Note: the PDK is modified. The flow below ran on ASAP7 with modified .lib files, in which the cells' delays, pin capacitances and power were randomly rescaled. The results are therefore not those of the original ASAP7. The other PDK files (.lef, .gds, wire RC) are unchanged.

### src/rtl/rx_sequencer.sv
`default_nettype none
// +--------------------------------------------------------------------------+
// | Module   : rx_sequencer                                                  |
// | Purpose  : Deframes one start/data/stop serial frame using mid-bit       |
// |            sampling, with a valid/read handshake to the consumer.        |
// | Revision : 1.0                                                           |
// +--------------------------------------------------------------------------+
module rx_sequencer #(
  parameter int CLKS_PER_BIT = 10,
  parameter int DATA_BITS    = 8
) (
  input  logic                 clk,
  input  logic                 n_rst,
  input  logic                 start_detected,
  input  logic                 serial_in,
  input  logic                 data_read,
  output logic [DATA_BITS-1:0] rx_data,
  output logic                 data_valid,
  output logic                 framing_error,
  output logic                 overrun_error,
  output logic                 busy,
  output logic                 shift_strobe
);

  localparam int TW = $clog2(CLKS_PER_BIT + 1);
  localparam int BW = $clog2(DATA_BITS + 1);
  localparam logic [TW-1:0] C_HALF = TW'(CLKS_PER_BIT / 2);
  localparam logic [TW-1:0] C_FULL = TW'(CLKS_PER_BIT);
  localparam logic [BW-1:0] C_LAST = BW'(DATA_BITS - 1);

  typedef enum logic [2:0] {
    IDLE  = 3'd0,
    START = 3'd1,
    DATA  = 3'd2,
    STOP  = 3'd3,
    LOAD  = 3'd4
  } state_t;

  state_t                 state_q, state_d;
  logic [TW-1:0]          timer_q, timer_d;
  logic [BW-1:0]          bit_cnt_q, bit_cnt_d;
  logic [DATA_BITS-1:0]   shift_q, shift_d;
  logic [DATA_BITS-1:0]   rx_data_q, rx_data_d;
  logic                   valid_q, valid_d;
  logic                   ferr_q, ferr_d;
  logic                   ovr_q, ovr_d;
  logic [DATA_BITS-1:0]   w_shift_in;
  logic                   w_strobe;

  assign w_strobe = (timer_q == C_HALF);

  // A one-bit frame has no upper slice to shift down.
  if (DATA_BITS == 1) begin : g_shift_one
    assign w_shift_in = serial_in;
  end else begin : g_shift_multi
    assign w_shift_in = {serial_in, shift_q[DATA_BITS-1:1]};
  end

  always_ff @(posedge clk or negedge n_rst) begin
    if (!n_rst) begin
      state_q   <= IDLE;
      timer_q   <= '0;
      bit_cnt_q <= '0;
      shift_q   <= '0;
      rx_data_q <= '0;
      valid_q   <= 1'b0;
      ferr_q    <= 1'b0;
      ovr_q     <= 1'b0;
    end else begin
      state_q   <= state_d;
      timer_q   <= timer_d;
      bit_cnt_q <= bit_cnt_d;
      shift_q   <= shift_d;
      rx_data_q <= rx_data_d;
      valid_q   <= valid_d;
      ferr_q    <= ferr_d;
      ovr_q     <= ovr_d;
    end
  end

  always_comb begin
    state_d      = state_q;
    timer_d      = timer_q;
    bit_cnt_d    = bit_cnt_q;
    shift_d      = shift_q;
    rx_data_d    = rx_data_q;
    valid_d      = valid_q;
    ferr_d       = ferr_q;
    ovr_d        = ovr_q;
    shift_strobe = 1'b0;

    // Wrapping to 1 (not 0) keeps strobes exactly CLKS_PER_BIT apart.
    if (state_q == START || state_q == DATA || state_q == STOP) begin
      timer_d = (timer_q == C_FULL) ? TW'(1) : timer_q + 1'b1;
    end

    if (data_read) begin
      valid_d = 1'b0;
      ovr_d   = 1'b0;
    end

    case (state_q)
      IDLE: begin
        if (start_detected) begin
          state_d = START;
          timer_d = '0;
          ferr_d  = 1'b0;
        end
      end
      START: begin
        if (w_strobe) begin
          if (!serial_in) begin
            state_d   = DATA;
            bit_cnt_d = '0;
          end else begin
            state_d = IDLE;
          end
        end
      end
      DATA: begin
        if (w_strobe) begin
          shift_d      = w_shift_in;
          bit_cnt_d    = bit_cnt_q + 1'b1;
          shift_strobe = 1'b1;
          if (bit_cnt_q == C_LAST) begin
            state_d = STOP;
          end
        end
      end
      STOP: begin
        if (w_strobe) begin
          if (serial_in) begin
            state_d = LOAD;
          end else begin
            ferr_d  = 1'b1;
            state_d = IDLE;
          end
        end
      end
      LOAD: begin
        // A coincident read loses to the load but still clears overrun.
        rx_data_d = shift_q;
        valid_d   = 1'b1;
        ovr_d     = valid_q & ~data_read;
        state_d   = IDLE;
      end
      default: begin
        state_d = IDLE;
      end
    endcase
  end

  assign rx_data       = rx_data_q;
  assign data_valid    = valid_q;
  assign framing_error = ferr_q;
  assign overrun_error = ovr_q;
  assign busy          = (state_q != IDLE);

endmodule
`default_nettype wire

### config.mk
export PLATFORM = asap7
export DESIGN_NAME = rx_sequencer
export DESIGN_NICKNAME = d
export VERILOG_FILES = /design/src/rtl/rx_sequencer.sv
export SDC_FILE = /design/constraint.sdc
export NUM_CORES = 1
export LEC_CHECK = 0
export BUFFER_PORTS_ARGS = -buffer_cell BUFx2_ASAP7_75t_R
export CAP_MARGIN = 20
export CELL_PAD_IN_SITES_DETAIL_PLACEMENT = 1
export CELL_PAD_IN_SITES_GLOBAL_PLACEMENT = 1
export CORE_ASPECT_RATIO = 1.25
export CORE_UTILIZATION = 40
export CORNER = WC
export CTS_CLUSTER_SIZE = 8
export DETAILED_ROUTE_END_ITERATION = 10
export GPL_ROUTABILITY_DRIVEN = 0
export HOLD_SLACK_MARGIN = 2.0
export PLACE_DENSITY_LB_ADDON = 0.1
export SLEW_MARGIN = 25
export SYNTH_ARGS = -nofsm -noshare
export SYNTH_HDL_FRONTEND = slang
export SYNTH_SLANG_ARGS = --single-unit
export WC_NLDM_LIB_FILES = /design/modified/asap7sc7p5t_AO_RVT_SS_nldm_211120.lib /design/modified/asap7sc7p5t_INVBUF_RVT_SS_nldm_220122.lib /design/modified/asap7sc7p5t_OA_RVT_SS_nldm_211120.lib /design/modified/asap7sc7p5t_SIMPLE_RVT_SS_nldm_211120.lib /design/modified/asap7sc7p5t_SEQ_RVT_SS_nldm_220123.lib
### constraint.sdc
# times in ps, capacitances in fF
create_clock -name clk -period 470 [get_ports clk]
set_input_delay 70.5 -clock clk [delete_from_list [all_inputs] [get_ports clk]]
set_output_delay 70.5 -clock clk [all_outputs]
set_load 5 [all_outputs]
### asap7_excerpts/config.mk
# From asap7/config.mk (excerpt)
# The design's config.mk overrides what is set with ?=.
export DONT_USE_CELLS          = *x1p*_ASAP7* *xp*_ASAP7*
export DONT_USE_CELLS          += SDF* ICG*
export IO_PLACER_H             ?= M4
export IO_PLACER_V             ?= M5
export MIN_ROUTING_LAYER       ?= M2
export MIN_CLK_ROUTING_LAYER   ?= M4
export MAX_ROUTING_LAYER       ?= M7
### asap7_excerpts/tech.lef
# From asap7/lef/asap7_tech_1x_201209.lef (excerpt)
LAYER M1
  TYPE ROUTING ;
  DIRECTION VERTICAL ;
  PITCH 0.036 ;
  WIDTH 0.018 ;
END M1
LAYER M2
  TYPE ROUTING ;
  DIRECTION HORIZONTAL ;
  WIDTH 0.018 ;
  PITCH 0.045 0.036 ;
END M2
LAYER M3
  TYPE ROUTING ;
  DIRECTION VERTICAL ;
  PITCH 0.036 ;
  WIDTH 0.018 ;
END M3
LAYER M4
  TYPE ROUTING ;
  DIRECTION HORIZONTAL ;
  PITCH 0.048 ;
  WIDTH 0.024 ;
END M4
LAYER M5
  TYPE ROUTING ;
  DIRECTION VERTICAL ;
  PITCH 0.048 ;
  WIDTH 0.024 ;
END M5
LAYER M6
  TYPE ROUTING ;
  DIRECTION HORIZONTAL ;
  PITCH 0.064 ;
  WIDTH 0.032 ;
END M6
LAYER M7
  TYPE ROUTING ;
  DIRECTION VERTICAL ;
  PITCH 0.064 ;
  WIDTH 0.032 ;
  TYPE ROUTING ;
  DIRECTION VERTICAL ;
END M7
# From asap7/lef/asap7sc7p5t_28_R_1x_220121a.lef (excerpt)
SITE asap7sc7p5t
  CLASS CORE ;
  SIZE 0.054 BY 0.270 ;
END asap7sc7p5t
### asap7_excerpts/setRC.tcl
# From asap7/setRC.tcl (excerpt)
# kohm/um and fF/um, for estimates until the routed wires are extracted.
set_layer_rc -layer M2 -resistance 4.62311E-02 -capacitance 1.84542E-01
set_layer_rc -layer M3 -resistance 3.63251E-02 -capacitance 1.53955E-01
set_layer_rc -layer M4 -resistance 2.03083E-02 -capacitance 1.89434E-01
set_layer_rc -layer M5 -resistance 1.93005E-02 -capacitance 1.71593E-01
set_layer_rc -layer M6 -resistance 1.18619E-02 -capacitance 1.76146E-01
set_layer_rc -layer M7 -resistance 1.25311E-02 -capacitance 1.47030E-01
set_wire_rc -signal -resistance 3.23151E-02 -capacitance 1.73323E-01
set_wire_rc -clock -resistance 5.13971E-02 -capacitance 1.44549E-01
### asap7_excerpts/modified/cells.lib
/* modified .lib: these are not the original PDK's values */
/* Excerpt of the modified library that the flow read. It holds, for a selection of cell families,
   the type with the most instances after synthesis of run 1. It also covers part of the worst setup
   path after synthesis of run 1. Delay tables are given for some arcs of that path, cut to the rows
   and columns near its slews and loads. The other tables are samples, cut to their first index
   points. All files have the units and conditions of the first. Other cells, attributes and tables
   are omitted. */
/* /design/modified/asap7sc7p5t_AO_RVT_SS_nldm_211120.lib (modified) */
library (asap7sc7p5t_AO_RVT_SS_nldm_211120) {
  delay_model : table_lookup;
  capacitive_load_unit (1,ff);
  leakage_power_unit : "1pW";
  time_unit : "1ps";
  voltage_unit : "1V";
  nom_voltage : 0.63;
  lu_table_template (delay_template_7x7_x1) {
    variable_1 : input_net_transition;
    variable_2 : total_output_net_capacitance;
  }
  power_lut_template (power_template_7x7_x1) {
    variable_1 : input_transition_time;
    variable_2 : total_output_net_capacitance;
  }
  cell (AOI21x1_ASAP7_75t_R) {
    area : 0.11664;
    leakage_power () {
      value : 2206.7;
    }
    pin (Y) {
      direction : output;
      function : "(!A1 * !B) + (!A2 * !B)";
      timing () {
        related_pin : "A1";
        timing_sense : negative_unate;
        timing_type : combinational;
        cell_rise (delay_template_7x7_x1) {
          index_1 ("5, 10, 20");
          index_2 ("0.36, 0.72");
          values ( \
            "10.5992, 12.7624", \
            "11.6454, 13.8244", \
            "13.6254, 15.9108" \
          );
        }
      }
      internal_power () {
        related_pin : "B";
        when : "(!A1 * !A2)";
        rise_power (power_template_7x7_x1) {
          index_1 ("5, 10");
          index_2 ("0.36, 0.72, 1.44");
          values ( \
            "0.234763, 0.237638, 0.240434", \
            "0.230717, 0.232241, 0.236198" \
          );
        }
      }
    }
    pin (A1) {
      direction : input;
      capacitance : 0.998566;
    }
    pin (A2) {
      direction : input;
      capacitance : 0.858791;
    }
    pin (B) {
      direction : input;
      capacitance : 1.03436;
    }
  }
}
/* /design/modified/asap7sc7p5t_INVBUF_RVT_SS_nldm_220122.lib (modified) */
library (asap7sc7p5t_INVBUF_RVT_SS_nldm_211120) {
  lu_table_template (delay_template_7x7_x1) {
    variable_1 : input_net_transition;
    variable_2 : total_output_net_capacitance;
  }
  cell (BUFx2_ASAP7_75t_R) {
    area : 0.0729;
    leakage_power () {
      value : 1923.62;
    }
    pin (Y) {
      direction : output;
      function : "A";
      timing () {
        related_pin : "A";
        timing_sense : positive_unate;
        timing_type : combinational;
        cell_rise (delay_template_7x7_x1) {
          index_1 ("5, 10, 20");
          index_2 ("1.44, 2.88, 5.76");
          values ( \
            "22.2105, 27.0314, 35.8225", \
            "23.9368, 28.7793, 37.48", \
            "27.2063, 32.0051, 40.8043" \
          );
        }
      }
    }
    pin (A) {
      direction : input;
      capacitance : 0.450785;
    }
  }
  cell (INVx1_ASAP7_75t_R) {
    area : 0.04374;
    leakage_power () {
      value : 806.16;
    }
    pin (Y) {
      direction : output;
      function : "!A";
      timing () {
        related_pin : "A";
        timing_sense : negative_unate;
        timing_type : combinational;
        cell_rise (delay_template_7x7_x1) {
          index_1 ("5, 10");
          index_2 ("0.72, 1.44, 2.88");
          values ( \
            "8.2469, 12.1373, 19.8193", \
            "9.71556, 13.6328, 21.3236" \
          );
        }
      }
    }
    pin (A) {
      direction : input;
      capacitance : 0.520889;
    }
  }
}
/* /design/modified/asap7sc7p5t_OA_RVT_SS_nldm_211120.lib (modified) */
library (asap7sc7p5t_OA_RVT_SS_nldm_211120) {
  lu_table_template (delay_template_7x7_x1) {
    variable_1 : input_net_transition;
    variable_2 : total_output_net_capacitance;
  }
  cell (OA211x2_ASAP7_75t_R) {
    area : 0.11664;
    leakage_power () {
      value : 2491.64;
    }
    pin (Y) {
      direction : output;
      function : "(A1 * B * C) + (A2 * B * C)";
    }
    pin (A1) {
      direction : input;
      capacitance : 0.38464;
    }
    pin (A2) {
      direction : input;
      capacitance : 0.409193;
    }
    pin (B) {
      direction : input;
      capacitance : 0.310201;
    }
    pin (C) {
      direction : input;
      capacitance : 0.318883;
    }
  }
  cell (OAI21x1_ASAP7_75t_R) {
    area : 0.11664;
    pin (Y) {
      direction : output;
      function : "(!A1 * !A2) + (!B)";
      timing () {
        related_pin : "A2";
        timing_sense : negative_unate;
        timing_type : combinational;
        cell_rise (delay_template_7x7_x1) {
          index_1 ("10, 20, 40, 80");
          index_2 ("0.72, 1.44, 2.88, 5.76");
          values ( \
            "18.3381, 23.5151, 33.8205, 54.2871", \
            "21.1826, 26.3851, 36.6456, 57.2169", \
            "25.7779, 31.6614, 42.4171, 62.8809", \
            "31.9467, 39.3673, 52.1188, 74.2952" \
          );
        }
      }
    }
    pin (A1) {
      direction : input;
      capacitance : 0.874004;
    }
    pin (A2) {
      direction : input;
      capacitance : 0.743212;
    }
    pin (B) {
      direction : input;
      capacitance : 0.992426;
    }
  }
}
/* /design/modified/asap7sc7p5t_SIMPLE_RVT_SS_nldm_211120.lib (modified) */
library (asap7sc7p5t_SIMPLE_RVT_SS_nldm_211120) {
  lu_table_template (delay_template_7x7_x1) {
    variable_1 : input_net_transition;
    variable_2 : total_output_net_capacitance;
  }
  power_lut_template (power_template_7x7_x1) {
    variable_1 : input_transition_time;
    variable_2 : total_output_net_capacitance;
  }
  cell (AND3x1_ASAP7_75t_R) {
    area : 0.08748;
    leakage_power () {
      value : 2050.61;
    }
    pin (Y) {
      direction : output;
      function : "(A * B * C)";
      internal_power () {
        related_pin : "C";
        rise_power (power_template_7x7_x1) {
          index_1 ("5, 10");
          index_2 ("0.72, 1.44");
          values ( \
            "0.061386, 0.0636671", \
            "0.059921, 0.0621514" \
          );
        }
      }
    }
    pin (A) {
      direction : input;
      capacitance : 0.444421;
    }
    pin (B) {
      direction : input;
      capacitance : 0.414018;
    }
    pin (C) {
      direction : input;
      capacitance : 0.413378;
    }
  }
  cell (AND5x2_ASAP7_75t_R) {
    area : 0.2916;
    pin (Y) {
      direction : output;
      function : "(A * B * C * D * E)";
      timing () {
        related_pin : "E";
        timing_sense : positive_unate;
        timing_type : combinational;
        cell_rise (delay_template_7x7_x1) {
          index_1 ("20, 40, 80");
          index_2 ("5.76, 11.52");
          values ( \
            "84.2862, 106.853", \
            "88.5464, 111.054", \
            "95.2786, 117.924" \
          );
        }
      }
    }
    pin (A) {
      direction : input;
      capacitance : 0.753959;
    }
    pin (B) {
      direction : input;
      capacitance : 0.716933;
    }
    pin (C) {
      direction : input;
      capacitance : 0.738975;
    }
    pin (D) {
      direction : input;
      capacitance : 0.714408;
    }
    pin (E) {
      direction : input;
      capacitance : 0.703137;
    }
  }
  cell (NAND2x2_ASAP7_75t_R) {
    area : 0.1458;
    leakage_power () {
      value : 2162.18;
    }
    pin (Y) {
      direction : output;
      function : "(!A) + (!B)";
      timing () {
        related_pin : "A";
        timing_sense : negative_unate;
        timing_type : combinational;
        cell_rise (delay_template_7x7_x1) {
          index_1 ("5, 10");
          index_2 ("1.44, 2.88");
          values ( \
            "14.0801, 18.5564", \
            "15.5808, 20.1261" \
          );
        }
      }
    }
    pin (A) {
      direction : input;
      capacitance : 1.71957;
    }
    pin (B) {
      direction : input;
      capacitance : 1.83451;
    }
  }
  cell (NOR2x1_ASAP7_75t_R) {
    area : 0.08748;
    leakage_power () {
      value : 1595.99;
    }
    pin (Y) {
      direction : output;
      function : "(!A * !B)";
      timing () {
        related_pin : "A";
        timing_sense : negative_unate;
        timing_type : combinational;
        cell_rise (delay_template_7x7_x1) {
          index_1 ("5, 10");
          index_2 ("0.72, 1.44, 2.88");
          values ( \
            "18.1281, 24.1732, 36.1316", \
            "20.2498, 26.3398, 38.3473" \
          );
        }
      }
    }
    pin (A) {
      direction : input;
      capacitance : 0.761566;
    }
    pin (B) {
      direction : input;
      capacitance : 0.77408;
    }
  }
  cell (OR3x1_ASAP7_75t_R) {
    area : 0.08748;
    leakage_power () {
      value : 1838.66;
    }
    pin (Y) {
      direction : output;
      function : "(A) + (B) + (C)";
      timing () {
        related_pin : "A";
        timing_sense : positive_unate;
        timing_type : combinational;
        cell_fall (delay_template_7x7_x1) {
          index_1 ("40, 80");
          index_2 ("0.72, 1.44");
          values ( \
            "60.963, 67.8264", \
            "72.7341, 80.1761" \
          );
        }
      }
    }
    pin (A) {
      direction : input;
      capacitance : 0.472294;
    }
    pin (B) {
      direction : input;
      capacitance : 0.439377;
    }
    pin (C) {
      direction : input;
      capacitance : 0.439825;
    }
  }
  cell (TIEHIx1_ASAP7_75t_R) {
    area : 0.04374;
    leakage_power () {
      value : 1.45579;
    }
    pin (H) {
      direction : output;
      function : "1";
    }
  }
  cell (XNOR2x2_ASAP7_75t_R) {
    area : 0.16038;
    leakage_power () {
      value : 4493.55;
    }
    pin (Y) {
      direction : output;
      function : "(A * B) + (!A * !B)";
      timing () {
        related_pin : "A";
        timing_sense : positive_unate;
        timing_type : combinational;
        when : "B";
        cell_rise (delay_template_7x7_x1) {
          index_1 ("5, 10");
          index_2 ("1.44, 2.88, 5.76");
          values ( \
            "36.7375, 43.5174, 55.232", \
            "38.2622, 45.0445, 56.7601" \
          );
        }
      }
    }
    pin (A) {
      direction : input;
      capacitance : 0.920235;
    }
    pin (B) {
      direction : input;
      capacitance : 0.875967;
    }
  }
}
/* /design/modified/asap7sc7p5t_SEQ_RVT_SS_nldm_220123.lib (modified) */
library (asap7sc7p5t_SEQ_RVT_SS_nldm_220123) {
  lu_table_template (delay_template_7x7) {
    variable_1 : input_net_transition;
    variable_2 : total_output_net_capacitance;
  }
  power_lut_template (passive_power_template_7x1) {
    variable_1 : input_transition_time;
  }
  cell (DFFASRHQNx1_ASAP7_75t_R) {
    area : 0.37908;
    leakage_power () {
      value : 5365.88;
    }
    pin (QN) {
      direction : output;
      function : "IQN";
      timing () {
        related_pin : "CLK";
        timing_sense : non_unate;
        timing_type : rising_edge;
        cell_fall (delay_template_7x7) {
          index_1 ("5, 10");
          index_2 ("2.88, 5.76, 11.52");
          values ( \
            "126.751, 151.822, 191.674", \
            "129.015, 154.069, 193.965" \
          );
        }
      }
    }
    pin (CLK) {
      direction : input;
      capacitance : 0.325487;
      internal_power () {
        when : "(!D * !RESETN * !SETN * !QN)";
        rise_power (passive_power_template_7x1) {
          index_1 ("5, 10, 20");
          values ( \
            "0.265335, 0.26337, 0.260258" \
          );
        }
      }
    }
    pin (D) {
      direction : input;
      capacitance : 0.395858;
    }
    pin (RESETN) {
      direction : input;
      capacitance : 0.528019;
    }
    pin (SETN) {
      direction : input;
      capacitance : 0.769807;
    }
    ff (IQN,IQNN) {
      clear : "!SETN";
      clocked_on : "CLK";
      next_state : "!D";
      preset : "!RESETN";
    }
  }
}
# results with the modified .lib
* Cells and area after synthesis of run 1, for the excerpt's cell types
** Cells by type
- DFFASRHQNx1 :: number 30, area of all instances 11.372 um^2
- INVx1 :: number 23, area of all instances 1.006 um^2
- AOI21x1 :: number 21, area of all instances 2.449 um^2
- AND3x1 :: number 19, area of all instances 1.662 um^2
- BUFx2 :: number 8, area of all instances 0.583 um^2
- OA211x2 :: number 4, area of all instances 0.467 um^2
- NAND2x2 :: number 3, area of all instances 0.437 um^2
- OR3x1 :: number 3, area of all instances 0.262 um^2
- XNOR2x2 :: number 2, area of all instances 0.321 um^2
- OAI21x1 :: number 2, area of all instances 0.233 um^2
- NOR2x1 :: number 2, area of all instances 0.175 um^2
- AND5x2 :: number 1, area of all instances 0.292 um^2
- TIEHIx1 :: number 1, area of all instances 0.044 um^2
- other types (18) :: number 36, area of all instances 3.995 um^2
- total :: number 155, area of all instances 23.299 um^2

* Worst setup path after synthesis of run 1, arc by arc
OpenSTA, ideal clock, no wires.
** Start of the path
- Path kind :: register to register
- Launch clock arrival :: 0.0 ps
** Arcs
- DFFASRHQNx1 :: pins CLK to QN, transitions rise to fall, slew at the input 0.0 ps, output load 3.28 fF, arc delay 128.0 ps, output arrival 128.0 ps
- OR3x1 :: pins A to Y, transitions fall to fall, slew at the input 77.9 ps, output load 0.85 fF, arc delay 73.5 ps, output arrival 201.5 ps
- OA31x2 :: pins A3 to Y, transitions fall to fall, slew at the input 27.5 ps, output load 1.56 fF, arc delay 47.7 ps, output arrival 249.1 ps
- OAI21x1 :: pins A2 to Y, transitions fall to rise, slew at the input 23.7 ps, output load 2.42 fF, arc delay 34.4 ps, output arrival 283.5 ps
- AND5x2 :: pins E to Y, transitions rise to rise, slew at the input 58.1 ps, output load 0.40 fF, arc delay 70.6 ps, output arrival 354.1 ps
** At the end point
- Arrival time :: 354.1 ps
- Data required time :: 425.8 ps
- Path slack :: 71.7 ps

# results with the modified .lib
==> impl_metrics.csv, run 1 <==
group,metric,value,unit
hold_path,hold_class,"primary input to asynchronous set/reset pin",
drt,drt_iter0_drc,22,
drt,vias,1554,
cts,path_clk_slew,38,ps
synthesis,syn_area,23.3,sq um
critical_path,cp_top_family,"flip-flops",
critical_path,critPathMaxStageDelay,121,ps
cts,cts_sinks,30,
run_status,status,"complete, no violations",
finish,fillers,372,
finish,area_growth_syn_to_layout,21.5,%
floorplanning,core,56.5,sq um
cts,htreeDepth,2,
critical_path,path_cells,"INVx1 -> AND4x2 -> NAND2x2 -> INVx1 -> BUFx2",
pwr,power_density,11000,nW/um^2
drt,wl,434,um
timing,clock_skew,5.87,ps
drt,routedWlPerCell,1.61,um
critical_path,end_kind,"output port",
finish,fin_nets,211,
cts,cts_buffer_depth,2,
grt,grtUsageTotal,6.12,%
critical_path,crit_top_cell,"INVx1",
finish,mostFrequentLayoutCells,"30 x DFFASRHQNx1, 30 x TIEHIx1, 23 x INVx1, 22 x BUFx2, 21 x AOI21x1",
drt,ant_nets,0,
floorplanning,die_x,8.83,um
cts,cts.root.buffer_cell,"BUFx2",
timing,tightest_slew,149,ps
floorplanning,dieArea,93.0,sq um
grt,grt_first_pass_wirelength,723,um
floorplanning,rows,31,
critical_path,required,400,ps
finish,fin_util,50.1,%
synthesis,synth_seq_cells,30,
synthesis,seq_area_frac_synth,48.8,%
drt,vias_per_cell,5.78,
drt,first_pass_iters,2,
synthesis,synth_cells,155,
timing,slew_headroom,53.3,%
critical_path,crit_type,"flop to output port",
critical_path,crit_slowest_cell,"DFFASRHQNx1",
drt,drc,0,
timing,period_needed,445,ps
synthesis,yosysWarnings,1,
finish,drive_above_1_share,27.5,%
floorplanning,initial_utilization,41.2,%
grt,grt_max_degree,31,
critical_path,crit_buf_inv,3,
cts,cts_made_buffers,5,
timing,drv_slew,0,
timing,rsz0062_at_grt,"no",
pwr,peakVddDrop,2.00,mV
drt,drt-m2-wl,174,um
floorplanning,io_pins,18,
critical_path,startpoint_type,"flop",
finish,multiInputGateArea,9.83,sq um
timing,setup_viol,0,
timing,fin_crit_sh,94.6,%
synthesis,ys_types,31,
finish,register_area,11.4,sq um
critical_path,crit_fanout,8,
floorplanning,die_y,10.5,um
critical_path,crit_start,"timer_q[0]$_DFF_PN0_",
critical_path,critPathArrivalTime,374,ps
placement,port_buffers,17,
grt,grt_pass1_vias,1534,
drt,wl_m3,228,um
placement,place_ws,56.8,ps
timing,max_freq,2.25,GHz
cts,clock_latency,63,ps
placement,post-dp-hpwl,328,um
timing,hold_viol,0,
timing,fin_ws,25.3,ps
finish,n_antenna_cell,0,
cts,hold_buffers,0,
pwr,leakagePower,315,nW
drt,wl_m4,18,um
grt,grt-ovfl-total,0,
critical_path,regToRegStartpoint,"bit_cnt_q[1]$_DFFE_PN0P_",
synthesis,postSynthAreaPerCell,0.150,sq um
cts,cts_tree,"done",
cts,cts_resized,0,
flow_run,drv_cap,0,
timing,setup_tns,0,ps
cells by family after synthesis:
kind of cell           synth area share, %
AO/OA/AOI/OAI                         21.2
other                                0.188
XOR/XNOR                              1.38
flip-flops                            48.8
AND/OR/NAND/NOR                       19.6
buffers and inverters                 8.82
routing by layer:
layer | vias to the layer above | global-route usage, % | part of all wire (%)
M7 | - | 0 | 0
M6 | 0 | 0 | 0
M5 | 0 | 2.12 | 3.0
M4 | 17 | 1.79 | 4.1
M3 | 53 | 13.2 | 53
M2 | 889 | 12.6 | 40
M1 | 595 | - | -
path summary, 6_finish.rpt:
kind	to	slack (ps)	cells after the start
setup / recovery	shift_strobe	25	5
hold / removal	rx_data[5]$_DFFE_PN0P_	8	1
setup reg to reg	state_q[2]$_DFFE_PN0P_	45	4
hold reg to reg	rx_data[5]$_DFFE_PN0P_	93	1
max in group asynchronous	state_q[2]$_DFFE_PN0P_	414	1
min in group clk	data_valid$_DFFE_PN0P_	24	3
power by group:
group	leakage, nW	switching (mW)	internal [mW]
sequential	90.3	0.0200	0.112
combinational	213	0.0725	0.0646
clock	12.3	0.0173	0.0240
total	315	0.110	0.201
flip-flops by register name, indices dropped and copies added, names as in the netlist:
| signal | cells |
|---|---|
| bit_cnt_q | 4 |
| data_valid | 1 |
| framing_error | 1 |
| overrun_error | 1 |
| rx_data | 8 |
| shift_q | 8 |
| state_q | 3 |
| timer_q | 4 |
Yosys cell counts, drive strengths merged:
cell       count  share of area [%]
DFFASRHQN     30                 49
INV           25                4.8
AOI21         21                 11
AND3          19                7.1
BUF           12                4.0
AO21           6                2.3
NAND2          6                3.0
AND2           4                1.8
OA211          4                2.0
AND4           3                1.4
AO32           3                1.5
NOR2           3                1.4
OR3            3                1.1
AND5           2                1.8
OA31           2                1.9
OAI21          2                1.0
OR4            2               0.88
XNOR2          2                1.4
AO31           1                1.0
NOR3           1               0.69
OA21           1               0.44
OAI22          1               0.63
OR5            1               0.50
TIEHI          1               0.19
through the flow:
stage | area (sq um) | hold slack [ps] | power, mW | std cells
2_1_floorplan | 24.6 | 36.0 | 0.244 | 184
3_3_place_gp | 27.4 | 92.6 | 0.266 | 259
3_5_place_dp | 27.4 | 93.9 | 0.269 | 259
4_1_cts | 28.2 | 9.44 | 0.312 | 268
5_1_grt | 28.3 | 7.96 | 0.323 | 269
6_report | 28.3 | 7.93 | 0.311 | 269
worst reg2reg max path, stage delays in order (launching register included):
cell	delay, ps
DFFASRHQNx1	149
OR3x1	77
OA31x2	50
OAI21x1	39
AND5x2	74
layout make-up:
class,count,area share [%]
Timing Repair Buffer,27,7.47
Clock buffer,7,2.42
Tie cell,30,4.63
Clock inverter,1,0.257
Tap cell,62,6.39
Sequential cell,30,40.2
Multi-Input combinational cell,87,34.7
Inverter,25,3.96
repair_timing:
item                       4_1_cts  5_1_grt
setup buffers                    1        1
setup endpoints to repair        1        1
hold endpoints to repair         0        0
pin swaps                        1        1
Note: power is estimated with default switching activity, not from simulation.
==> inputs of run 2 (changes only) <==
==> constraint.sdc (replaced) <==
# times in ps, capacitances in fF
create_clock -name clk -period 370 [get_ports clk]
set_input_delay 55.5 -clock clk [delete_from_list [all_inputs] [get_ports clk]]
set_output_delay 55.5 -clock clk [all_outputs]
set_load 5 [all_outputs]
# results with the modified .lib
==> impl_metrics.csv, run 2 (synthesized netlist as in run 1, its figures left out) <==
group,metric,value,unit
run_status,status,"finished with violations",
run_status,violations,"negative setup slack",
pwr,power_density,15100,nW/um^2
placement,post-dp-hpwl,357,um
finish,finalNonFillerCells,307,
grt,grt-ovfl-total,0,
drt,vias,1721,
cts,cts_made_buffers,5,
timing,fin_crit_sh,107,%
grt,grt_pass1_vias,1727,
cts,cts_tree,"done",
cts,clock_latency,63,ps
timing,max_freq,2.52,GHz
floorplanning,die_x,8.83,um
placement,postPlaceCellArea,28.7,sq um
grt,grt_first_pass_wirelength,831,um
cts,cts_sinks,30,
pwr,peakVddDrop,2.82,mV
drt,routedWlPerCell,1.67,um
timing,tightest_slew,160,ps
floorplanning,io_pins,18,
critical_path,crit_fanout,3,
floorplanning,core,56.5,sq um
critical_path,critPathArrivalTime,429,ps
finish,register_area,11.4,sq um
grt,grtUsageTotal,7.17,%
floorplanning,initial_utilization,41.2,%
critical_path,required,402,ps
drt,drc,0,
grt,use_m4,1.93,%
timing,hold_viol,0,
timing,slew_headroom,50.0,%
timing,fin_ws,-27.6,ps
drt,vias_per_cell,5.61,
finish,drive_above_1_share,40.0,%
grt,busiest_layer,"M3",
flow_run,drv_cap,0,
floorplanning,die_y,10.5,um
grt,grtUsagem2,13.0,%
cts,cts.root.buffer_cell,"BUFx2",
drt,drt_iter0_drc,14,
floorplanning,rows,31,
finish,fin_util,57.8,%
placement,port_buffers,17,
finish,fin_nets,249,
finish,final_common_cell,"BUFx3",
timing,clock_skew,4.90,ps
critical_path,startpoint_type,"flop",
placement,dp_cells,274,
floorplanning,dieArea,93.0,sq um
cts,path_clk_slew,35,ps
critical_path,end_kind,"flop",
finish,fillers,423,
timing,setup_viol,8,
finish,multiInputGateArea,10.1,sq um
finish,area_growth_syn_to_layout,40.1,%
critical_path,crit_type,"flop to flop",
hold_path,hold_class,"primary input to flop",
grt,use_m3,17.2,%
finish,n_antenna_cell,0,
timing,rsz0062_at_grt,"yes",
pwr,p_total,0.493,mW
drt,wl,512,um
drt,first_pass_iters,2,
drt,ant_nets,0,
cts,cts_buffer_depth,2,
finish,mostFrequentLayoutCells,"41 x BUFx3, 30 x DFFASRHQNx1, 30 x TIEHIx1, 22 x INVx1",
finish,final_area,32.6,sq um
timing,holdWs,10.3,ps
cts,htreeDepth,2,
grt,grt_max_degree,31,
timing,drv_slew,0,
pwr,leakagePower,418,nW
timing,period_needed,398,ps
-- run 2: path summary, 6_finish.rpt --
kind	from	to	slack [ps]	cells past startpoint
worst min register to register	shift_q[0]$_DFFE_PN0P_	shift_q[0]$_DFFE_PN0P_	94	1
min in group asynchronous	n_rst	rx_data[4]$_DFFE_PN0P_	13	2
worst max register to register	timer_q[3]$_DFF_PN0_	bit_cnt_q[2]$_DFFE_PN0P_	-28	5
max in group asynchronous	n_rst	shift_q[1]$_DFFE_PN0P_	305	2
worst min-delay path	data_read	data_valid$_DFFE_PN0P_	10	3
worst max-delay path	timer_q[3]$_DFF_PN0_	bit_cnt_q[2]$_DFFE_PN0P_	-28	5
-- run 2: final cells by class --
| type | count | share of cell area, % |
|---|---|---|
| inverter | 25 | 3.48 |
| tap | 62 | 5.54 |
| tie | 30 | 4.02 |
| sequential | 30 | 34.8 |
| timing repair buffer | 65 | 18.5 |
| clock buffer | 8 | 2.72 |
| multi-input combinational | 87 | 30.9 |
-- run 2: timing repair --
action | 4_1_cts | 5_1_grt
setup endpoints to repair | 9 | 23
setup buffers | 16 | 13
hold buffers | 1 | 0
hold endpoints to repair | 30 | 0
pin swaps | 6 | 9
gates resized for setup | 11 | 11
-- run 2: metal layers --
metal	up-vias	wire [um]	share of wire (%)
M7	-	0	0
M4	13	22	4.3
M2	992	176	34
M6	0	0	0
M5	0	14	2.7
M3	45	299	58
M1	671	-	-
-- run 2: stage by stage --
step,TNS (ps),worst slack (ps)
2_1_floorplan,-27.1,-16.7
3_3_place_gp,-26.4,-15.5
3_5_place_dp,-50.1,-19.4
4_1_cts,-96.5,-25.3
5_1_grt,-192,-36.3
6_report,-111,-27.6
-- run 2: where the power goes --
group          leakage, nW  switching (mW)  total (mW)  internal [mW]
Combinational          313           0.110       0.263          0.153
Sequential            90.3          0.0242       0.167          0.143
Clock                 14.9          0.0220      0.0622         0.0402
-- run 2: worst max-delay path, cell delays in order, from the launching register on --
cell and delay (ps):
DFFASRHQNx1 117, BUFx3 33, INVx2 9, OR4x1 88
OR5x1 99, AOI21x1 19
==> inputs of run 3 (changes only) <==
--- a/config.mk
+++ b/config.mk
@@ -10,6 +10,7 @@
 export CELL_PAD_IN_SITES_DETAIL_PLACEMENT = 1
 export CELL_PAD_IN_SITES_GLOBAL_PLACEMENT = 1
 export CORE_ASPECT_RATIO = 1.25
+export CORE_MARGIN = 2.5
 export CORE_UTILIZATION = 40
 export CORNER = WC
 export CTS_CLUSTER_SIZE = 8
# results with the modified .lib
==> impl_metrics.csv, run 3 (synthesized netlist as in run 1, its figures left out) <==
group,metric,value,unit
critical_path,required,399,ps
placement,postPlaceCellArea,28.9,sq um
placement,port_buffers,17,
critical_path,r2r_end,"bit_cnt_q[2]$_DFFE_PN0P_",
floorplanning,rows,30,
timing,slew_headroom,51.7,%
pwr,power.internal,0.313,mW
timing,period_needed,389,ps
timing,rsz0062_at_grt,"yes",
cts,clock_latency,61,ps
critical_path,critPathMaxStageDelay,121,ps
critical_path,startpoint_type,"flop",
drt,drc,0,
cts,cts_sinks,30,
floorplanning,io_pins,18,
critical_path,end_kind,"flop",
finish,drive_above_1_share,37.8,%
floorplanning,core,54.7,sq um
pwr,power_density,14600,nW/um^2
drt,vias,1678,
drt,wl,509,um
run_status,violations,"negative setup slack",
critical_path,cp-endpoint,"bit_cnt_q[2]$_DFFE_PN0P_",
finish,n_antenna_cell,0,
grt,grt_max_degree,31,
run_status,status,"finished with violations",
drt,first_pass_iters,2,
cts,path_clk_slew,32,ps
hold_path,hold_class,"primary input to flop",
finish,final_common_cell,"BUFx3",
drt,routedWlPerCell,1.71,um
critical_path,crit_start,"timer_q[0]$_DFF_PN0_",
grt,grt_pass1_vias,1718,
finish,final_area,31.7,sq um
cts,htreeDepth,2,
floorplanning,die_y,13.5,um
timing,fin_ws,-18.5,ps
timing,holdWs,11.9,ps
pwr,p_sw_share,32.5,%
critical_path,regToRegStartpoint,"timer_q[0]$_DFF_PN0_",
critical_path,path_cells,"BUFx3 -> OR4x1 -> OR5x1 -> AOI21x1",
timing,setup_viol,7,
pwr,combPwrFrac,55.0,%
finish,multiInputGateArea,9.89,sq um
critical_path,crit_slowest_cell,"DFFASRHQNx1",
grt,grt-ovfl-total,0,
critical_path,critPathArrivalTime,417,ps
pwr,pwr-share-clk,9.0,%
finish,register_area,11.4,sq um
timing,fin_crit_sh,105,%
finish,fin_nets,244,
drt,drt_iter0_drc,44,
pwr,seqPwrFrac,36.0,%
flow_run,drv_cap,0,
drt,vias_per_cell,5.63,
critical_path,crit_type,"flop to flop",
drt,ant_nets,0,
cts,cts_tree,"done",
timing,tightest_slew,155,ps
critical_path,r2r_setup_slack,-19,ps
cts,cts.root.buffer_cell,"BUFx2",
cts,cts_made_buffers,5,
finish,mostFrequentLayoutCells,"36 x BUFx3, 30 x DFFASRHQNx1, 30 x TIEHIx1, 22 x INVx1",
finish,fillers,409,
grt,grtUsageTotal,4.02,%
pwr,leakagePower,400,nW
critical_path,reg2reg_depth,4,
floorplanning,die_x,11.8,um
critical_path,crit_fanout,2,
pwr,switching_power,0.151,mW
grt,grt_first_pass_wirelength,830,um
cts,cts_buffer_depth,2,
timing,drv_slew,0,
floorplanning,dieArea,160,sq um
timing,max_freq,2.57,GHz
timing,clock_skew,4.62,ps
finish,area_growth_syn_to_layout,36.0,%
floorplanning,initial_utilization,42.6,%
timing,hold_viol,0,
placement,post-dp-hpwl,372,um
pwr,peakVddDrop,2.65,mV
[run 3: changes by cell type in the layout (fill, tap and decap cells not counted)]
cell     before  now
BUFx3        41   36
BUFx12f       1    2
AND5x1        0    1
AND5x2        2    1
AND2x4        0    1
BUFx8         3    1
AND2x6        1    0
BUFx4f        0    1
BUFx6f        7    5
[run 3: critical path: cells and delay by family, from the launching register on]
kind	cells	cell delay, ps
AO/OA/AOI/OAI	1	19
flip-flops	1	121
AND/OR/NAND/NOR	2	179
buffers and inverters	1	37
[run 3: per-stage QoR]
stage	setup TNS [ps]	util, %	power, mW	worst slack [ps]	cells
after floorplan	-27.1	-	0.313	-16.7	184
after global placement	0	52.8	0.368	3.66	274
after CTS	-49.1	56.7	0.448	-17.4	296
after detailed placement	-14.8	52.8	0.373	-4.87	274
after global routing	-236	57.9	0.482	-29.2	298
final	-82.3	57.9	0.464	-18.5	298
[run 3: worst min path at each step]
| stage | to | start | slack [ps] | cells past startpoint |
|---|---|---|---|---|
| 3_3_place_gp | rx_data[4]$_DFFE_PN0P_ | n_rst | 77 | 1 |
| 4_1_cts | data_valid$_DFFE_PN0P_ | data_read | 10 | 3 |
| 3_5_place_dp | rx_data[4]$_DFFE_PN0P_ | n_rst | 78 | 1 |
| 2_1_floorplan | bit_cnt_q[0]$_DFFE_PN0P_ | n_rst | 21 | 0 |
| 5_1_grt | data_valid$_DFFE_PN0P_ | data_read | 8 | 3 |
| 6_report | data_valid$_DFFE_PN0P_ | data_read | 12 | 3 |
[run 3: power groups by stage]
stage | sequential [mW] | clock, mW | combinational, mW
2_1_floorplan | 0.169 | 0 | 0.144
3_3_place_gp | 0.170 | 0 | 0.199
3_5_place_dp | 0.171 | 0 | 0.202
4_1_cts | 0.167 | 0.0428 | 0.238
5_1_grt | 0.169 | 0.0451 | 0.268
6_report | 0.167 | 0.0418 | 0.255
[run 3: area by class of cell]
class | count | share of cell area [%]
Inverter | 25 | 3.59
Timing Repair Buffer | 60 | 17.9
Tap cell | 60 | 5.52
Tie cell | 30 | 4.14
Sequential cell | 30 | 35.9
Multi-Input combinational cell | 87 | 31.2
Clock buffer | 6 | 1.70
[run 3: per-layer routing]
layer	vias to the layer above	track usage [%]	part of all wire (%)	wire [um]
M5	0	1.02	2.4	12
M6	0	0	0	0
M2	953	7.74	35	177
M1	659	-	-	-
M4	14	1.52	6.1	31
M7	-	0	0	0
M3	52	9.02	56	287
[run 3: timing repair]
item	CTS	global route
resized for setup	6	10
endpoints found under the hold margin	24	0
setup endpoints to repair	8	23
setup buffers	16	3
pin swaps	8	8
hold buffers	1	0
